===== config.mk =====
export PLATFORM = ihp-sg13g2
export DESIGN_NAME = ldpc_encoder
export DESIGN_NICKNAME = d
export VERILOG_FILES = /design/src/rtl/ldpc_encoder.sv
export SDC_FILE = /design/constraint.sdc
export NUM_CORES = 1
export LEC_CHECK = 0
export BUFFER_PORTS_ARGS = -buffer_cell sg13g2_buf_4
export CORE_MARGIN = 24
export CORE_UTILIZATION = 40
export DETAILED_ROUTE_END_ITERATION = 8
export PLACE_DENSITY = 0.69
export RECOVER_POWER = 100
export REMOVE_ABC_BUFFERS = 1
export SYNTH_ARGS = -nofsm -noshare
export SYNTH_HDL_FRONTEND = slang
export SYNTH_SLANG_ARGS = --single-unit
export TNS_END_PERCENT = 30

===== constraint.sdc =====
create_clock -name clk -period 2.4 [get_ports clk]
set_clock_uncertainty 0.05 [all_clocks]
set_input_delay 0.24 -clock clk [delete_from_list [all_inputs] [get_ports clk]]
set_output_delay 0.24 -clock clk [all_outputs]
set_load 0.01 [all_outputs]

===== src/rtl/ldpc_encoder.sv =====
// Bit-serial systematic (12,4) LDPC encoder: one parity bit per cycle, registered codeword out.
// Optional syndrome self-check stage and chk_err port: define LDPC_ENC_SELFCHECK_EN.
module ldpc_encoder (
    input  logic        clk,
    input  logic        rst,
    input  logic        msg_valid,
    input  logic [3:0]  msg,
    output logic        busy,
    output logic [11:0] code,
    output logic        tx_en
`ifdef LDPC_ENC_SELFCHECK_EN
    ,
    output logic        chk_err
`endif
);

`ifdef LDPC_ENC_SELFCHECK_EN
    typedef enum logic [1:0] {IDLE, CALC, CHECK, DONE} state_t;
`else
    typedef enum logic [1:0] {IDLE, CALC, DONE} state_t;
`endif

    state_t      state_q, state_d;
    logic [3:0]  msg_q, msg_d;
    logic [2:0]  idx_q, idx_d;
    logic [7:0]  parity_q, parity_d;
    logic        last_q, last_d;
    logic        busy_q, busy_d;
    logic        tx_en_q, tx_en_d;
    logic [11:0] code_q, code_d;
    logic        pbit;
    logic [11:0] cw;

    // parity_q[0..7] holds c3,c5,c6,c7,c8,c9,c10,c11
    assign cw = {parity_q[7:1], msg_q[3], parity_q[0], msg_q[2:0]};

    always_comb begin
        pbit = 1'b0;
        case (idx_q)
            3'd0: pbit = msg_q[2] ^ msg_q[1] ^ msg_q[0];
            3'd1: pbit = msg_q[2] ^ msg_q[1] ^ msg_q[0];
            3'd2: pbit = msg_q[2];
            3'd3: pbit = msg_q[3] ^ msg_q[2] ^ msg_q[1];
            3'd4: pbit = msg_q[3] ^ msg_q[2] ^ msg_q[1];
            3'd5: pbit = msg_q[0];
            3'd6: pbit = msg_q[2] ^ msg_q[0];
            3'd7: pbit = msg_q[3] ^ msg_q[2] ^ msg_q[1];
        endcase
    end

`ifdef LDPC_ENC_SELFCHECK_EN
    logic err_q, err_d;
    logic chk_err_q, chk_err_d;
    logic row_bit;

    always_comb begin
        row_bit = 1'b0;
        case (idx_q)
            3'd0: row_bit = cw[9] ^ cw[6] ^ cw[3] ^ cw[1];
            3'd1: row_bit = cw[10] ^ cw[6] ^ cw[0];
            3'd2: row_bit = cw[10] ^ cw[5] ^ cw[1];
            3'd3: row_bit = cw[8] ^ cw[7] ^ cw[6] ^ cw[2];
            3'd4: row_bit = cw[8] ^ cw[4] ^ cw[3] ^ cw[0];
            3'd5: row_bit = cw[11] ^ cw[7];
            3'd6: row_bit = cw[11] ^ cw[9] ^ cw[5] ^ cw[4];
            3'd7: row_bit = cw[10] ^ cw[9] ^ cw[2];
        endcase
    end
`endif

    always_comb begin
        state_d  = state_q;
        msg_d    = msg_q;
        idx_d    = idx_q;
        parity_d = parity_q;
        last_d   = last_q;
        busy_d   = busy_q;
        tx_en_d  = 1'b0;
        code_d   = code_q;
`ifdef LDPC_ENC_SELFCHECK_EN
        err_d     = err_q;
        chk_err_d = chk_err_q;
`endif
        case (state_q)
            IDLE: begin
                if (msg_valid) begin
                    msg_d    = msg;
                    idx_d    = '0;
                    parity_d = '0;
                    last_d   = 1'b0;
                    busy_d   = 1'b1;
                    state_d  = CALC;
`ifdef LDPC_ENC_SELFCHECK_EN
                    err_d    = 1'b0;
`endif
                end
            end
            CALC: begin
                // last_q adds one settle cycle after c11, giving the 10-edge accept-to-tx_en latency
                if (last_q) begin
                    last_d = 1'b0;
                    idx_d  = '0;
`ifdef LDPC_ENC_SELFCHECK_EN
                    state_d = CHECK;
`else
                    state_d = DONE;
`endif
                end else begin
                    parity_d[idx_q] = pbit;
                    idx_d           = idx_q + 3'd1;
                    last_d          = (idx_q == 3'd7);
                end
            end
`ifdef LDPC_ENC_SELFCHECK_EN
            CHECK: begin
                err_d = err_q | row_bit;
                idx_d = idx_q + 3'd1;
                if (idx_q == 3'd7) state_d = DONE;
            end
`endif
            DONE: begin
                code_d  = cw;
                tx_en_d = 1'b1;
                busy_d  = 1'b0;
                state_d = IDLE;
`ifdef LDPC_ENC_SELFCHECK_EN
                chk_err_d = err_q;
`endif
            end
            default: state_d = IDLE;
        endcase
    end

    always_ff @(posedge clk) begin
        if (rst) begin
            state_q  <= IDLE;
            msg_q    <= '0;
            idx_q    <= '0;
            parity_q <= '0;
            last_q   <= 1'b0;
            busy_q   <= 1'b0;
            tx_en_q  <= 1'b0;
            code_q   <= '0;
`ifdef LDPC_ENC_SELFCHECK_EN
            err_q     <= 1'b0;
            chk_err_q <= 1'b0;
`endif
        end else begin
            state_q  <= state_d;
            msg_q    <= msg_d;
            idx_q    <= idx_d;
            parity_q <= parity_d;
            last_q   <= last_d;
            busy_q   <= busy_d;
            tx_en_q  <= tx_en_d;
            code_q   <= code_d;
`ifdef LDPC_ENC_SELFCHECK_EN
            err_q     <= err_d;
            chk_err_q <= chk_err_d;
`endif
        end
    end

    assign busy  = busy_q;
    assign tx_en = tx_en_q;
    assign code  = code_q;
`ifdef LDPC_ENC_SELFCHECK_EN
    assign chk_err = chk_err_q;
`endif

endmodule


**Word level (Yosys, flattened, before mapping)**

Index checks and enable logic that the tools add are counted.

- Flip-flop bits (word level): 32
- Input port bits: 7
- Output and inout bits: 14
- Word-level logic and storage cells: 59

- Add/sub/neg operators: 1
- Magnitude comparators: 2
- Equal/unequal tests: 12
- Muxes and demuxes: 19
- Bitwise logic cells: 5
- Reductions and logical operators: 12

Operators with widths:

| operator | number |
|---|---|
| 2-to-1 mux 8 bit | 2 |
| case mux 8 bit (2 select lines) | 1 |
| equality test 3 bit (second input constant) | 4 |
| bitwise mux 8 bit | 1 |
| AND reduction 2 bit | 4 |
| equality test 3 x 2 -> 1 bit (second input constant) | 2 |
| 2-to-1 mux 3 bit | 2 |
| != test 2 bit (second input constant) | 3 |
| case mux 3 bit (2 select lines) | 1 |
| 2-to-1 mux 1 bit | 5 |
| case mux 1 bit (5 select lines) | 1 |
| bitwise XOR 1 bit | 5 |
| less-than comparator 3 x 4 -> 1 bit (second input constant) | 1 |
| 2-to-1 mux 2 bit | 2 |
| case mux 1 bit (2 select lines) | 2 |
| case mux 2 bit (2 select lines) | 1 |
| nonzero test 2 bit | 2 |
| adder 3 x 1 -> 3 bit (second input constant) | 1 |
| demux 1 bit (select 3 bit) | 1 |
| equality test 3 x 1 -> 1 bit (second input constant) | 1 |
| greater-or-equal comparator 3 x 1 -> 1 bit (second input constant) | 1 |
| zero test 3 bit | 1 |
| AND reduction 3 bit | 1 |
| OR reduction 3 bit | 1 |
| other kinds (5) | 5 |

**Logic depth before layout (Yosys ltp)**

Gate-level depths: netlist (run 1).

- Word-level depth: 7
- Mapped depth: 7
- Depth with buffers taken out: 5

**Worst setup path after synthesis (run 1)**

No wires, ideal clock.

- Kind: register to register
- From: register state_q[0]
- To: register parity_q[6]
- Library setup time: 127 ps
- Data arrival time: 789 ps
- Required time: 2223 ps
- Slack: 1434 ps
- Cell stages (with the launch flop): 6
- Buffers on the path: 0
- Period minus slack after synthesis: 966 ps
- Cells stage by stage: dfrbpq_1 > nand2b_2 > a21o_1 > nor3_2 > nand2_1 > o21ai_1

- Longest elaborated chain between the ends: 3
- Elaborated cells between the ends (all ways): 7
- Classes of those cells: 3 x eq/ne; 1 x mux; 3 x reduce/logical

RTL lines:

| what | line | source |
|---|---|---|
| start, declared | 23 | `state_t state_q, state_d;` |
| start signal, assigned | 149 | `state_q <= state_d;` |
| equality test 2 x 1 -> 1 bit or zero test 2 bit (tied branches) | 84 | `case (state_q)` |
| != test 2 bit (no line) or nonzero test 2 bit (tied branches) | -- |  |
| AND reduction 3 bit (no line) | -- |  |
| end signal, assigned | 152 | `parity_q <= parity_d;` |
| end, declared | 26 | `logic [7:0] parity_q, parity_d;` |

Parallel ways exist; a longest one is shown, timed or not.
A chain may end at the register's enable or synchronous reset.

**Worst setup path in the final report (run 1)**

- From: register idx_q[2]
- To: register parity_q[3]

- Longest elaborated chain between the ends: 7
- Elaborated cells between the ends (all ways): 19
- Classes of those cells: 2 x order compare; 7 x eq/ne; 6 x mux; 4 x reduce/logical

RTL lines:

| what | line | source |
|---|---|---|
| start, declared | 25 | `logic [2:0] idx_q, idx_d;` |
| start signal, assigned | 151 | `idx_q <= idx_d;` |
| less-than comparator 3 x 4 -> 1 bit (implied by the code) or greater-or-equal comparator 3 x 1 -> 1 bit (tied branches) | 109 | `parity_d[idx_q] = pbit;` |
| logical AND 1 bit (implied by the code) | 109 |  |
| 2-to-1 mux 1 bit (implied by the code) | 109 |  |
| demux 1 bit (select 3 bit) | 109 |  |
| bitwise mux 8 bit * | 109 |  |
| 2-to-1 mux 8 bit * | 100 | `if (last_q) begin` |
| case mux 8 bit (2 select lines) * | 84 |  |

Every way passes the cells marked *; elsewhere a longest branch is shown, timed or not. The select of a mux whose other input is x is not followed.

==> impl_metrics.py, run 1 <==
metrics = {
    "worst_setup_path": {
        "cp-end-kind": "flop",
        "critPathTopFamily": "simple AND/OR/NAND/NOR gates",
        "slowest_stage": "dfrbpq_1",
        "crit_fanout": 8,
        "worst_ep_required_time_ps": 2440,
        "startpoint_type": "flop",
        "r2r-end": "parity_q[3]",
        "slowest_delay_ps": 230,
        "cp_cell_sequence": "buf_1 -> nor2b_1 -> nor2b_1 -> o21ai_1 -> and4_1 -> o21ai_1",
        "worstPathArrival_ps": 1320,
        "reg2reg_depth": 6,
        "crit_buf_inv": 1,
        "path_class": "flop to flop",
        "r2r-start": "idx_q[2]",
        "regToRegSetupSlack_ps": 1120,
    },
    "sta": {
        "rsz0062_at_grt": "no",
        "setup_viol": 0,
        "post-route-min-period_ps": 1280,
        "setup_tns_ps": 0,
        "max_freq_mhz": 781,
        "worst_slew_margin_rel_pct": 85.7,
        "tightest_slew_ps": 358,
        "period_share_pct": 53.4,
        "drv_fanout": 0,
        "drv_slew": 0,
        "finalHoldViolations": 0,
        "hold_ws_ps": 111,
    },
    "drt": {
        "drt_wl_total_um": 4940,
        "ant_nets": 0,
        "remaining_drc_errors": 0,
        "via_count": 1349,
        "dr.pass1.iters": 4,
        "viasPerCell": 5.57,
        "drt_iter0_markers": 59,
        "wl_per_cell_um": 20.4,
    },
    "floorplanning": {
        "rows": 22,
        "start_util_pct": 41.3,
        "die_h_um": 134,
        "pin_count": 21,
        "fp.dieW_um": 134,
        "die_area_um2": 17900,
        "design.core.area_um2": 7110,
        "tap_cells": 0,
    },
    "final_layout": {
        "fin_cells": 242,
        "final_nets": 251,
        "drive_above_1_share_pct": 6.61,
        "antenna_cells": 0,
        "areaGrowthSynthToFinish_pct": 19.0,
    },
    "yosys": {
        "seq_area_frac_synth_pct": 53.4,
        "synth_top_area_share_pct": 53.4,
        "syn_area_per_cell_um2": 15.9,
        "syn_area_um2": 2930,
        "yosysTopAreaCell": "dfrbpq_1",
        "synth_comb_area_leader": "simple AND/OR/NAND/NOR gates",
        "synth_cell_types": 27,
        "yosys-top-cells-area": "dfrbpq_1 (53%), nand2_1 (9.2%), a21oi_1 (8.0%)",
        "syn-instance-count": 184,
        "yosys.area_share.simple_pct": 24.2,
        "synth_xor_area_share_pct": 0.989,
        "ys_ff_latch": 32,
        "ys.warnings.count": 1,
        "synth_compound_area_share_pct": 16.3,
        "synthMuxAreaShare_pct": 0,
    },
    "placed_design": {
        "placedCellCount": 233,
        "io_buffer_count": 20,
        "gp_congestion": 0.477,
        "dp_hpwl_um": 3720,
    },
    "clocking": {
        "cts_buffers": 9,
        "cts_buffer_depth": 2,
        "cts_resized": 0,
        "cts_tree": "built",
        "cts_hold_buf": 0,
        "root_buffer": "buf_4",
        "cts_max_level": 3,
        "cts_setup_buffers": 0,
        "cts.sinks": 32,
        "worstSkewPairLatency_ps": 220,
        "path_clk_slew_ps": 40,
    },
    "power": {
        "p_sw_share_pct": 15.7,
        "power_leakage_nw": 235,
        "power_frac_clock_pct": 24.3,
        "internal_power_mw": 0.891,
        "power_density_nw_per_um2": 303,
        "p_seq_share_pct": 69.8,
        "max-vdd-ir-drop_mv": 1.27,
        "combPwrFrac_pct": 5.9,
        "p_sw_mw": 0.166,
    },
    "run_status": {
        "status": "finished, final reports clean",
    },
    "global_route": {
        "grt_max_degree": 9,
        "grt_pass1_wl_um": 7760,
        "gr-usage-all-layers_pct": 4.02,
        "antenna_found_initial": 0,
        "grt_overflow_total": 0,
        "grt_pass1_vias": 1297,
    },
    "run": {
        "maxCapViolCount": 0,
    },
    "min_path": {
        "worstHoldStart": "rst",
        "hold_path.class": "input port to flop",
        "hold_depth": 2,
        "holdPathEnd": "code[7]",
    },
}
## cells in the mapped netlist, drive strengths merged
library cell  count
dfrbpq           32
nand3             2
tiehi             1
nor2b             3
inv               3
or3               1
and2              4
xnor2             2
buf              13
nand2b            4
nor4              1
nand3b            9
nand2            38
a21o              1
a21oi            26
nor3              6
nor2             11
and4              1
nand4             1
a22oi             1
o21ai            24
## layout by cell type (no fill, tap or decap), drive strengths merged
master        n
buf          30
o21ai        24
a22oi         1
nand2b        4
dfrbpq       32
nand3b        9
nand2        38
tiehi        32
and2          4
dlygate4sd2  10
inv           3
and4          1
nor4          1
or3           1
xnor2         2
a21oi        26
a21o          1
nand4         1
nor2b         3
nor2         11
nor3          6
nand3         2
## cells by family (layout without fill, tap and decap cells)
family                    Yosys count  after routing
and+or+nand+nor                    81             81
AOI/OAI and AO/OA                  52             52
DFF                                32             32
buffers and inverters              16             43
xor gates and xnor gates            2              2
other                               1             32
## power by group through the flow
stage | clock (mW) | combinational [mW] | sequential, mW
floorplan | 0 | 0.0385 | 0.745
global placement | 0 | 0.0619 | 0.746
detailed placement | 0 | 0.0625 | 0.746
CTS | 0.265 | 0.0629 | 0.738
global route | 0.289 | 0.0696 | 0.738
finish | 0.257 | 0.0620 | 0.738
## per-layer routing
layer | GRT usage, % | vias up | wire, um
Metal1 | - | 733 | -
Metal2 | 10.4 | 593 | 2740
Metal3 | 6.14 | 23 | 2070
Metal4 | 0 | 0 | 131
Metal5 | 0 | - | 0
## cell type report
| class | instances | area [um^2] |
|---|---|---|
| clock buffers | 9 | 131 |
| tie cells | 32 | 232 |
| flip-flops and latches | 32 | 1570 |
| fillers | 431 | 3610 |
| inverters | 3 | 16.3 |
| multi-input cells | 135 | 1200 |
| repair buffers | 31 | 341 |
## worst max-delay path by stage
stage	slack, ps	depth (start not counted)	end	from
floorplan	1370	5	parity_q[0]	idx_q[2]
global placement	1230	6	parity_q[3]	idx_q[2]
detailed placement	1160	6	parity_q[7]	idx_q[2]
CTS	1150	6	parity_q[7]	idx_q[2]
global route	1010	6	parity_q[3]	idx_q[2]
finish	1120	6	parity_q[3]	idx_q[2]
## through the flow
step                      util (%)  power (mW)  setup WS, ps  area (um^2)
after floorplan                  -       0.784          1370         3030
after global placement        47.9       0.808          1230         3400
after detailed placement      47.9       0.808          1160         3400
after CTS                     49.7        1.07          1150         3530
after global routing          49.2        1.10          1010         3490
final                         49.2        1.06          1120         3490
## flip-flops by register name (all words and copies together) (netlist names)
name / cells
code: 12
msg_q: 4
state_q: 2
tx_en: 1
parity_q: 8
idx_q: 3
last_q: 1
busy: 1
Note: power is estimated with default switching activity, not from simulation.
==> inputs of run 2 (changes only) <==
Settings changed: ABC_AREA from default to 1.
Clock period 2.4 ns to 1.3 ns, I/O delays scaled along.
==> run 2 against run 1 <==
Compared with the run above: critical path depth unchanged; core utilization up 3.0 points; via count down 6.0%; count of clock-buffer cells in the layout unchanged; die area down 2.3%; cell count up 3.3%; non-clock buffer count unchanged; flip-flop and latch count unchanged; design area down 0.36%.
==> impl_metrics.py, run 2 <==
metrics = {
    "placed_design": {
        "place_worst_setup_slack_ps": 82.1,
        "dp_hpwl_um": 3830,
        "gp_congestion": 0.473,
        "io_buffer_count": 20,
    },
    "floorplanning": {
        "design.core.area_um2": 6670,
        "fp.dieW_um": 132,
        "die_area_um2": 17500,
        "pin_count": 21,
        "die_h_um": 132,
        "rows": 21,
        "tap_cells": 0,
        "start_util_pct": 42.4,
    },
    "sta": {
        "worst_slew_margin_rel_pct": 90.7,
        "tightest_slew_ps": 232,
        "drv_fanout": 0,
        "finalHoldViolations": 0,
        "setup_viol": 0,
        "hold_ws_ps": 50.3,
        "layout_setup_ws_ps": 115,
        "post-route-min-period_ps": 1190,
        "drv_slew": 0,
        "setup_tns_ps": 0,
        "max_freq_mhz": 844,
        "rsz0062_at_grt": "no",
        "period_share_pct": 91.2,
    },
    "final_layout": {
        "final_nets": 259,
        "largest_reg_flops": 12,
        "areaGrowthSynthToFinish_pct": 22.9,
        "drive_above_1_share_pct": 8.80,
        "mostFrequentLayoutCells": "dfrbpq_1 (32), tiehi (32), nand2_1 (30), o21ai_1 (27), inv_1 (24)",
        "antenna_cells": 0,
        "final_core_util_pct": 52.2,
    },
    "yosys": {
        "synth.top_cells.by_count": "dfrbpq_1 (32), nand2_1 (30), o21ai_1 (27), inv_1 (23), a21oi_1 (19)",
        "ys_ff_latch": 32,
        "yosysTopAreaCell": "dfrbpq_1",
        "ys.flop_type": "dfrbpq_1",
        "syn-instance-count": 185,
        "syn_area_per_cell_um2": 15.3,
        "yosys-top-cells-area": "dfrbpq_1 (55%), o21ai_1 (8.7%), nand2_1 (7.7%)",
        "synth_top_area_share_pct": 55.4,
        "syn_area_um2": 2830,
        "synth_most_common_cell": "dfrbpq_1",
        "synth_cell_types": 20,
        "seq_area_frac_synth_pct": 55.4,
        "ys.warnings.count": 1,
    },
    "global_route": {
        "grt_overflow_total": 0,
        "grt_pass1_wl_um": 7620,
        "grt_pass1_vias": 1277,
        "antenna_found_initial": 0,
        "grt_max_degree": 9,
        "gr-usage-all-layers_pct": 4.02,
    },
    "power": {
        "power_density_nw_per_um2": 568,
        "max-vdd-ir-drop_mv": 4.40,
        "finalPower_mw": 1.98,
        "power_leakage_nw": 208,
    },
    "min_path": {
        "hold_path.class": "input port to flop",
    },
    "worst_setup_path": {
        "crit_buf_inv": 4,
        "crit_fanout": 8,
        "cp-end-kind": "flop",
        "path_class": "input port to flop",
        "critPathTopFamily": "buffers and inverters",
        "slowest_delay_ps": 350,
        "startpoint_type": "input port",
        "regToRegSetupSlack_ps": 120,
        "slowest_stage": "dlygate4sd3_1",
        "worstPathArrival_ps": 1230,
        "worst_ep_required_time_ps": 1350,
        "cp_cell_sequence": "dlygate4sd3_1 -> buf_1 -> inv_1 -> nand2_1 -> buf_4 -> o21ai_1",
    },
    "drt": {
        "drt_wl_total_um": 4850,
        "routed-wl-metal4_um": 68,
        "dr.pass1.iters": 4,
        "via_count": 1268,
        "wl_metal3_um": 1930,
        "wl_per_cell_um": 19.4,
        "viasPerCell": 5.07,
        "drt_iter0_markers": 60,
        "remaining_drc_errors": 0,
        "wirelength_metal2_um": 2860,
        "top_layer": "Metal4",
        "ant_nets": 0,
    },
    "clocking": {
        "cts_setup_buffers": 0,
        "cts_tree": "built",
        "path_clk_slew_ps": 40,
        "cts_buffers": 9,
        "cts.sinks": 32,
        "cts_max_level": 3,
        "cts_buffer_depth": 2,
        "root_buffer": "buf_4",
        "worstSkewPairLatency_ps": 220,
    },
    "run_status": {
        "status": "finished, final reports clean",
    },
    "run": {
        "maxCapViolCount": 0,
    },
}
==> run 2: cell types whose count changed after synthesis, moves of 3 or more <==
cell,change
nand3_1,+11
inv_1,+20
o21ai_1,+3
buf_2,-5
nand2_1,-7
nand3b_1,-9
nor2_1,+4
a21oi_1,-7
nand2b_1,-3
and2_1,-3
==> run 2: area by class of cell <==
class,count,area (um^2)
fillers,410,3190
flip-flops and latches,32,1570
multi-input cells,121,1050
repair buffers,31,359
tie cells,32,232
inverters,25,142
clock buffers,9,131
==> run 2: tightest hold or removal path, stage by stage <==
cell	delay (ps)
buf_4	60
a21oi_1	70
nor2_1	30
==> run 2: cells by family after synthesis <==
logic type	Yosys count	synth area share (%)
compound gates	46	14.7
xor+xnor	2	1.03
buf+inv	31	7.56
flops	32	55.4
other cells	1	0.256
simple gates	73	21.0
==> run 2: power breakdown <==
part,internal [mW],total (mW),switching [mW]
clock,0.252,0.474,0.221
combinational,0.0449,0.135,0.0896
sequential,1.35,1.37,0.0121
total,1.65,1.98,0.323
==> run 2: through the flow <==
step,instance area [um^2],std cells
2_1_floorplan,2990,210
3_3_place_gp,3360,240
3_5_place_dp,3360,240
4_1_cts,3510,250
5_1_grt,3480,250
6_report,3480,250
==> run 2: layer usage <==
metal   track usage (%)  vias to the layer above
Metal3             5.88                       15
Metal4                0                        0
Metal5                0                        -
Metal1                -                      722
Metal2             10.8                      531
==> run 2: worst paths after layout <==
check | startpoint | endpoint | depth (start not counted)
hold reg to reg | busy | busy | 2
hold / removal | msg_valid | busy | 3
setup reg to reg | idx_q[0] | parity_q[3] | 7
setup / recovery | rst | code[4] | 6
==> run 2: repair_timing <==
action / 4_1_cts / 5_1_grt
endpoints found under the setup margin: 0 / 6
hold endpoints to repair: 2 / 0
hold buffers: 1 / 0
resized for setup: 0 / 1
==> inputs of run 3 (changes only) <==
Settings changed: CORE_MARGIN 24 to 18.
Clock period 1.3 ns to 1.4 ns, I/O delays scaled along.
==> run 3 against run 2 <==
Compared with the run above: sequential power is 7% lower; count of clock-buffer cells in the layout stayed put; wire length is 8.9% lower; clock power is 8.4% lower; worst hold slack worse by 28 ps; global-route usage is 0.84 points higher; register-to-register slack better by 20 ps; worst setup slack better by 25 ps; cell count is 1.6% lower; flip-flop and latch count stayed put; combinational power is 13% lower; die area is 17% lower; critical path type is now flop to flop.
==> impl_metrics.py, run 3 (synthesis results as in run 2) <==
metrics = {
    "floorplanning": {
        "pin_count": 21,
        "die_area_um2": 14400,
        "die_h_um": 120,
        "rows": 22,
        "start_util_pct": 40.8,
        "design.core.area_um2": 6950,
        "fp.dieW_um": 120,
        "tap_cells": 0,
    },
    "worst_setup_path": {
        "cp-end-kind": "flop",
        "path_class": "flop to flop",
        "startpoint_type": "flop",
        "worst_ep_required_time_ps": 1450,
        "worstPathArrival_ps": 1310,
        "regToRegSetupSlack_ps": 140,
        "r2r-start": "state_q[0]",
        "r2r-end": "parity_q[1]",
        "crit_fanout": 8,
        "reg2reg_depth": 9,
    },
    "sta": {
        "drv_slew": 0,
        "period_share_pct": 90.0,
        "finalHoldViolations": 0,
        "setup_tns_ps": 0,
        "rsz0062_at_grt": "no",
        "post-route-min-period_ps": 1260,
        "drv_fanout": 0,
        "tightest_slew_ps": 301,
        "worst_slew_margin_rel_pct": 88.0,
        "hold_ws_ps": 22.0,
        "setup_viol": 0,
        "max_freq_mhz": 793,
    },
    "clocking": {
        "worstSkewPairLatency_ps": 220,
        "cts_buffers": 9,
        "path_clk_slew_ps": 40,
        "cts_buffer_depth": 2,
        "cts.sinks": 32,
        "cts_tree": "built",
        "cts_resized": 0,
        "cts_hold_buf": 0,
        "root_buffer": "buf_4",
        "cts_setup_buffers": 0,
        "cts_max_level": 3,
    },
    "drt": {
        "routed-wl-metal4_um": 133,
        "drt_wl_total_um": 4420,
        "remaining_drc_errors": 0,
        "ant_nets": 0,
        "via_count": 1274,
        "drt_iter0_markers": 75,
        "viasPerCell": 5.18,
        "wirelength_metal2_um": 2480,
        "wl_per_cell_um": 18.0,
        "dr.pass1.iters": 4,
        "wl_metal3_um": 1810,
        "top_layer": "Metal4",
    },
    "global_route": {
        "grt_overflow_total": 0,
        "antenna_found_initial": 0,
        "grt_pass1_vias": 1316,
        "grt_max_degree": 9,
        "gr-usage-all-layers_pct": 4.86,
        "grt_pass1_wl_um": 7400,
    },
    "final_layout": {
        "largest_reg_flops": 12,
        "final.fill_count": 440,
        "final_nets": 255,
        "antenna_cells": 0,
        "final_core_util_pct": 49.7,
        "mostFrequentLayoutCells": "dfrbpq_1 (32), tiehi (32), nand2_1 (30), o21ai_1 (27), inv_1 (24)",
        "stdcell_area_um2": 3450,
        "drive_above_1_share_pct": 8.13,
        "areaGrowthSynthToFinish_pct": 22.1,
    },
    "placed_design": {
        "io_buffer_count": 20,
        "dp_hpwl_um": 3520,
        "gp_congestion": 0.444,
        "placed_cell_area_um2": 3350,
    },
    "min_path": {
        "holdPathEnd": "idx_q[2]",
        "hold_depth": 2,
        "worstHoldStart": "rst",
        "hold_path.class": "input port to flop",
    },
    "power": {
        "power_leakage_nw": 224,
        "finalPower_mw": 1.82,
        "power_density_nw_per_um2": 527,
        "max-vdd-ir-drop_mv": 2.66,
    },
    "run_status": {
        "status": "finished, final reports clean",
    },
    "run": {
        "maxCapViolCount": 0,
    },
}
==> run 3: cell types whose count changed in the layout (fill, tap and decap cells not counted), sizes merged <==
cell         before  now
buf              28   22
dlygate4sd2      11   14
dlygate4sd3       1    0
==> run 3: worst max-delay path by stage <==
stage | start | endpoint | slack [ps] | cells past startpoint
after floorplan | state_q[0] | parity_q[0] | 330 | 8
after global placement | idx_q[0] | parity_q[7] | 220 | 8
after detailed placement | idx_q[1] | parity_q[7] | 190 | 9
after CTS | idx_q[1] | parity_q[7] | 180 | 9
after global routing | idx_q[1] | parity_q[7] | 6 | 9
final | state_q[0] | parity_q[1] | 140 | 9
==> run 3: final cells by class <==
cell class	instances	area [um^2]	share of cell area [%]
Clock buffer	9	131	3.78
Inverter	25	142	4.10
Multi-Input combinational cell	121	1040	30.1
Sequential cell	32	1570	45.4
Tie cell	32	232	6.72
Timing Repair Buffer	27	341	9.87
==> run 3: per-stage QoR <==
step / instances / worst slack, ps
final: 246 / 140
after global routing: 246 / 6.44
after CTS: 246 / 176
after detailed placement: 237 / 186
after global placement: 237 / 222
after floorplan: 210 / 328
==> run 3: worst max-delay path, stage by stage (launching register included) <==
cell,delay [ps]
dfrbpq_1,180
inv_1,70
nor2_2,90
inv_4,60
nor2_2,140
nor2b_2,120
buf_1,160
nor2b_1,90
nand3_1,100
a21oi_1,70
==> run 3: power by group <==
part           internal (mW)  switching [mW]
clock network          0.234           0.199
logic                 0.0387          0.0796
registers               1.26          0.0118
==> run 3: metal layers <==
| metal | vias to the layer above | track usage [%] |
|---|---|---|
| Metal2 | 529 | 12.9 |
| Metal3 | 27 | 7.12 |
| Metal5 | - | 0 |
| Metal1 | 718 | - |
| Metal4 | 0 | 0.133 |
